$ cat src/rtl/ch_packer_pkg.sv
// Shared constants and types for the nibble packer.
// Packs RATIO beats of DATA_WIDTH bits into one WORD_W-bit word.
package ch_packer_pkg;
  localparam int DATA_WIDTH = 4;
  localparam int RATIO      = 4;
  localparam int CNT_W      = $clog2(RATIO);
  localparam int WORD_W     = DATA_WIDTH * RATIO;
  localparam int ACC_W      = DATA_WIDTH * (RATIO - 1);

  typedef logic [DATA_WIDTH-1:0] beat_t;
  typedef logic [WORD_W-1:0]     word_t;
  typedef logic [CNT_W-1:0]      cnt_t;
  typedef logic [CNT_W:0]        beats_t;
endpackage

$ cat src/rtl/ch_packer_outreg.sv
// Single-entry valid/ready holding register for packed words.
// Beat-count sideband exists only when CH_NIBBLE_PACKER_FLUSH_EN is defined.
module ch_packer_outreg
  import ch_packer_pkg::*;
(
  input  logic              clk,
  input  logic              reset,
  input  logic              load,
  input  logic [WORD_W-1:0] load_word,
`ifdef CH_NIBBLE_PACKER_FLUSH_EN
  input  logic [CNT_W:0]    load_beats,
  output logic [CNT_W:0]    out_beats,
`endif
  input  logic              out_ready,
  output logic              out_valid,
  output logic [WORD_W-1:0] out_word,
  output logic              slot_free
);

  logic  out_v;
  word_t out_reg;

  assign slot_free = ~out_v | out_ready;
  assign out_valid = out_v;
  assign out_word  = out_reg;

  // A load only arrives while the slot is free, so it always wins over a drain.
  always_ff @(posedge clk) begin
    if (reset) begin
      out_v   <= 1'b0;
      out_reg <= '0;
    end else if (load) begin
      out_v   <= 1'b1;
      out_reg <= load_word;
    end else if (out_v && out_ready) begin
      out_v   <= 1'b0;
    end
  end

`ifdef CH_NIBBLE_PACKER_FLUSH_EN
  beats_t beats_reg;

  always_ff @(posedge clk) begin
    if (reset) beats_reg <= '0;
    else if (load) beats_reg <= load_beats;
  end

  assign out_beats = beats_reg;
`endif

endmodule

$ cat src/rtl/ch_nibble_packer.sv
// Gathers RATIO narrow beats into one little-endian wide word on a valid/ready port.
// Optional partial-word flush enabled by defining CH_NIBBLE_PACKER_FLUSH_EN.
module ch_nibble_packer
  import ch_packer_pkg::*;
(
  input  logic                  clk,
  input  logic                  reset,
  input  logic                  io_in_valid,
  input  logic [DATA_WIDTH-1:0] io_in_data,
  output logic                  io_in_ready,
  output logic                  io_out_valid,
  output logic [WORD_W-1:0]     io_out_data,
  input  logic                  io_out_ready,
`ifdef CH_NIBBLE_PACKER_FLUSH_EN
  input  logic                  io_flush,
  output logic [CNT_W:0]        io_out_beats,
`endif
  output logic [CNT_W-1:0]      io_count
);

  logic [ACC_W-1:0] acc;
  cnt_t             cnt;
  logic             last;
  logic             slot_free;
  logic             in_fire;
  logic             load;
  word_t            load_word;

  assign last     = (cnt == cnt_t'(RATIO - 1));
  assign in_fire  = io_in_valid & io_in_ready;
  assign io_count = cnt;

`ifdef CH_NIBBLE_PACKER_FLUSH_EN
  logic   flush_take;
  beats_t load_beats;
  word_t  acc_ext;

  // A pending flush that cannot be taken stalls input so the beat joins the flushed word.
  assign io_in_ready = (~last | slot_free) & ~(io_flush & ~slot_free);
  assign flush_take  = io_flush & slot_free & ((cnt != '0) | in_fire);
  assign load        = (in_fire & last) | flush_take;
  assign load_beats  = beats_t'(cnt) + beats_t'(in_fire);
  assign acc_ext     = {{DATA_WIDTH{1'b0}}, acc};

  // Beats at or above the fill level are zeroed; the incoming beat fills slot cnt.
  always_comb begin
    load_word = '0;
    for (int i = 0; i < RATIO; i++) begin
      if (cnt_t'(i) < cnt)
        load_word[i*DATA_WIDTH +: DATA_WIDTH] = acc_ext[i*DATA_WIDTH +: DATA_WIDTH];
      else if ((cnt_t'(i) == cnt) && in_fire)
        load_word[i*DATA_WIDTH +: DATA_WIDTH] = io_in_data;
    end
  end
`else
  assign io_in_ready = ~last | slot_free;
  assign load        = in_fire & last;
  assign load_word   = {io_in_data, acc};
`endif

  always_ff @(posedge clk) begin
    if (reset) begin
      acc <= '0;
      cnt <= '0;
    end else begin
      if (in_fire && !last)
        acc[int'(cnt)*DATA_WIDTH +: DATA_WIDTH] <= io_in_data;
      if (load)
        cnt <= '0;
      else if (in_fire)
        cnt <= cnt_t'(cnt + 1'b1);
    end
  end

  ch_packer_outreg u_outreg (
    .clk        (clk),
    .reset      (reset),
    .load       (load),
    .load_word  (load_word),
`ifdef CH_NIBBLE_PACKER_FLUSH_EN
    .load_beats (load_beats),
    .out_beats  (io_out_beats),
`endif
    .out_ready  (io_out_ready),
    .out_valid  (io_out_valid),
    .out_word   (io_out_data),
    .slot_free  (slot_free)
  );

endmodule
$ cat config.mk
export PLATFORM = asap7
export DESIGN_NAME = ch_nibble_packer
export DESIGN_NICKNAME = d
export VERILOG_FILES = /design/src/rtl/ch_packer_pkg.sv /design/src/rtl/ch_packer_outreg.sv /design/src/rtl/ch_nibble_packer.sv
export SDC_FILE = /design/constraint.sdc
export NUM_CORES = 1
export LEC_CHECK = 0
export BUFFER_PORTS_ARGS = -buffer_cell BUFx2_ASAP7_75t_R
export CAP_MARGIN = 15
export CORE_ASPECT_RATIO = 0.5
export CORE_MARGIN = 1
export CORE_UTILIZATION = 36
export CORNER = TC
export DETAILED_ROUTE_END_ITERATION = 6
export GPL_TIMING_DRIVEN = 0
export PLACE_DENSITY = 0.64
export SLEW_MARGIN = 30
export SYNTH_ARGS = -nofsm -noshare
export SYNTH_HDL_FRONTEND = slang
export SYNTH_HIERARCHICAL = 1
export SYNTH_MINIMUM_KEEP_SIZE = 0
export SYNTH_SLANG_ARGS = --single-unit
$ cat constraint.sdc
# times in ps, capacitances in fF
create_clock -name clk -period 680 [get_ports clk]
set_input_delay 102 -clock clk [delete_from_list [all_inputs] [get_ports clk]]
set_output_delay 102 -clock clk [all_outputs]
set_load 1 [all_outputs]
Word level (Yosys, flattened, before mapping)
Cells that the tools add are included.
{ "word_totals": {"ff_bits": 31, "inputBits": 8} }
{ "classes": {"addsub": 2, "n_eq_ne": 1, "shifts": 2, "n_mux": 3, "n_bitwise": 6, "n_reduce_logical": 5} }
{ "op_table": {"columns": ["operator", "n"], "rows": [
  ["$neg A4 Y33", 1],
  ["$shift A4 B33 Y12 const A", 1],
  ["$shiftx A4 B33 Y12", 1],
  ["$bwmux W12", 1],
  ["$add A2 B1 Y2 const B", 1],
  ["$and A1 B1 Y1", 2],
  ["$eq A2 B2 Y1 const B", 1],
  ["$logic_and A1 B1 Y1", 2],
  ["$mux W1", 2],
  ["$not A1 Y1", 2],
  ["$or A1 B1 Y1", 2],
  ["$reduce_bool A2 Y1", 1],
  ["$reduce_or A2 Y1", 1],
  ["$logic_not A1 Y1", 1]
]} }

Depth between registers and ports, before layout
{ "logic_depth": {"depth_word": 6, "mapped_depth": 7, "depth_no_buf": 4} }

Cells and area by module
Netlist, hierarchy kept.
{ "by_module_without_submodules": {"columns": ["mod", "n_inst", "cells_each", "area_each_um2"], "rows": [
  ["ch_packer_outreg", 1, 91, 11.022],
  ["ch_nibble_packer", 1, 86, 10.556]
]} }

Least setup slack after synthesis
Ideal clock, no wire load.
{ "synth_path": {"kind": "input port to output port", "from": "in io_out_ready", "to": "out io_in_ready", "t_arrival_ps": 174.3, "required_ps": 578.0, "setup_slack_ps": 403.7, "stages": 3, "cell_sequence": "OR2x2 > BUFx2 > OR3x1"} }
{ "synth_via": {"elab_chain_len": 2} }
{ "synth_rtl": {"columns": ["item", "line", "rtl"], "rows": [
  ["start: declaration", "ch_nibble_packer.sv:13", "input logic io_out_ready,"],
  ["$or A1 B1 Y1", "ch_packer_outreg.sv:23", "assign slot_free = ~out_v | out_ready;"],
  ["net slot_free", "ch_nibble_packer.sv:24", "logic slot_free;"],
  ["$or A1 B1 Y1", "ch_nibble_packer.sv:56", "assign io_in_ready = ~last | slot_free;"],
  ["end: declaration", "ch_nibble_packer.sv:10", "output logic io_in_ready,"]
]} }
The timed path passes the listed nets, and every way through them passes these cells.

Final worst setup path
Ends and elaborated chain as after synthesis.

==> reports/results.ini <==
[run_status]
status=finished, final reports clean

[yosys]
ys_seq_area_frac=0.419
yosysUniqueCellTypes=24
async_flop_share=0
ys.flop_type=DFFHQNx1
yosys_warnings=33
synth_area_leaders=DFFHQNx1 42%, NOR2x1 8.5%, OA21x2 8.0%, INVx1 7.3%, AND2x2 6.5%
synth_top_area_frac=0.419
synth_area_leader_cell=DFFHQNx1
synth-seq-cells=31
synth_common_cells=36 x INVx1, 31 x DFFHQNx1, 21 x NOR2x1
synthCells=177
synth_nets=185
synthesis.area_sq_um=21.6
syn-mean-instance-area_sq_um=0.122
synth.most_common_cell=INVx1

[setup_path]
cpMaxStageDelayCell=OR3x1
crit_family=buffers and inverters
critPathLaunch=io_out_ready
critPathRequiredTime_ps=578
r2r_slack_ps=440
cpPeakStageDelay_ps=30
r2r-end=u_outreg/out_word[11]
r2r_cells=7
crit_buf_inv=3
cp.depth=5
cp-start-kind=input pin
r2r_start=u_outreg/out_valid
crit_end=io_in_ready
worstSetupPathType=in -> out
cp_max_fo=4
arrival_ps=212
crit_chain=BUFx2, OR2x2, BUFx2, OR3x1, BUFx2
cp_common_cell=BUFx2
cp-end-kind=output pin

[final_layout]
seq_area_sq_um=9.04
num-nets-final=218
final_cell_count_no_fill=249
drive_above_1_share=0.441
fillers=316
num_antenna_cells=0
syn_to_final_growth_pct=19.4
multi_input_area_sq_um=9.48

[global_route]
m4_usage=0.0183
grt_util_m2=0.116
grt_util_m3=0.0859
grt-busiest-layer=M2
grt_pass1_vias=1392
grt_overflow=0
grtUsageTotal=0.0496
grt_max_degree=11
grt_first_pass_wirelength_um=611

[power]
switching_share=0.223
p_clk_frac=0.440
ir_worst_vdd_mv=2.18
p_comb_frac=0.089
leakage_nw=27.0
power_per_cell_area_nw_per_um2=4660
switchingPower_uw=26.8
power_frac_seq=0.471
power_uw=120
p_int_uw=93.3

[timing]
grt_setup_unrepaired=false
finalCritPeriodShare=0.462
worstMarginPinSlew_ps=56.2
finalWorstSetupSlack_ps=366
slew_viol_final=0
hold_violations=0
maxSlewHeadroom=0.824
skew_ps=2.49
setup_violations=0
max_freq_ghz=3.18
tns_ps=0
period_minus_slack_ps=314

[run]
cap_violations=0

[die]
initial_core_util=0.386
ios=28
row_count=19
die-area_sq_um=96.8
die_y_um=7.47
core_area_sq_um=56.0
dieWidth_um=12.9

[cts]
clk_path_buf_depth=2
cts_setup_buffers=0
ctsHoldBuffers=0
insertion_delay_ps=55
numCtsBuffers=5
htreeDepth=2
ctsResizeCount=0
clock_sinks=31
cts_tree=built
cts_root_buf=BUFx4
clk_pin_slew_ps=21

[detailed_routing]
dr_total_vias=1376
post-route-drc-count=0
detail_route.wl_per_cell_um=1.50
drtPass1Iterations=2
ant_nets=0
wl_um=373
viasPerCell=5.53
first_iter_violations=30

[worst_hold_path]
hp-class=reg -> reg

[place]
pre_cts_ws_ps=366
dp.final_hpwl_um=284
gp_congestion=0.503
dp_cells=241
portBuffers=26

power groups by stage:
stage | logic [mW] | clock network, mW | registers, mW
global route | 0.0113 | 0.0550 | 0.0566
finish | 0.0107 | 0.0528 | 0.0566
global placement | 0.0106 | 0 | 0.0588
detailed placement | 0.0107 | 0 | 0.0588
CTS | 0.0108 | 0.0533 | 0.0566
floorplan | 0.00839 | 0 | 0.0587
cells by family (layout without fill, tap and decap cells):
kind of cell,count (synthesis),after routing,share of synthesized area
AOI/OAI and AO/OA,28,28,0.140
and+or+nand+nor,68,68,0.299
DFF,31,31,0.419
buffers and inverters,50,84,0.142
flip-flops by register name (all words and copies together) (netlist names):
signal,cells
acc,12
io_count,2
u_outreg/out_word,16
u_outreg/out_valid,1
stage by stage:
stage	utilization	hold slack (ps)	cell area, sq um
CTS	0.460	64.1	25.8
global placement	0.439	64.4	24.6
global route	0.460	65.8	25.8
floorplan	-	62.1	21.6
detailed placement	0.439	63.3	24.6
finish	0.460	64.3	25.8
cell usage in the layout (no fill, tap or decap), types with 2 or more instances in the layout:
| cell type | synthesis | routed |
|---|---|---|
| INVx1 | 36 | 36 |
| OA21x2 | 17 | 17 |
| BUFx4 | 0 | 5 |
| AO21x2 | 4 | 4 |
| NAND2x1 | 4 | 4 |
| BUFx4f | 0 | 2 |
| OR2x2 | 5 | 5 |
| NOR2x1 | 21 | 21 |
| OR3x1 | 6 | 6 |
| BUFx2 | 4 | 30 |
| AND5x1 | 4 | 4 |
| AND2x2 | 16 | 16 |
| INVx2 | 2 | 2 |
| DFFHQNx1 | 31 | 31 |
| BUFx6f | 6 | 6 |
| OR4x1 | 8 | 8 |
| OAI21x1 | 4 | 4 |
routing by layer:
layer | routed length [um] | share of wire
M7 | 0 | 0
M6 | 0 | 0
M5 | 22 | 0.059
M4 | 20 | 0.054
M3 | 154 | 0.41
M2 | 175 | 0.47
layout make-up:
type | count | share of cell area
Timing Repair Buffer | 26 | 0.0736
Clock buffer | 8 | 0.0458
Multi-Input combinational cell | 96 | 0.368
Sequential cell | 31 | 0.351
Inverter | 39 | 0.0702
Tap cell | 38 | 0.0430
Buffer | 11 | 0.0487
worst min-delay path, stage by stage, from the launching register on:
cell	delay (ps)
DFFHQNx1	53
OR3x1	18
NAND2x1	8
worst min-delay path by stage:
| stage | from | end | slack (ps) | cells past startpoint |
|---|---|---|---|---|
| after detailed placement | acc[1] | acc[1] | 63 | 2 |
| after CTS | acc[1] | acc[1] | 64 | 2 |
| after global routing | acc[1] | acc[1] | 66 | 2 |
| after floorplan | acc[0] | acc[0] | 62 | 2 |
| after global placement | acc[0] | acc[0] | 64 | 2 |
| final | acc[2] | acc[2] | 64 | 2 |
Note: power is estimated with default switching activity, not from simulation.
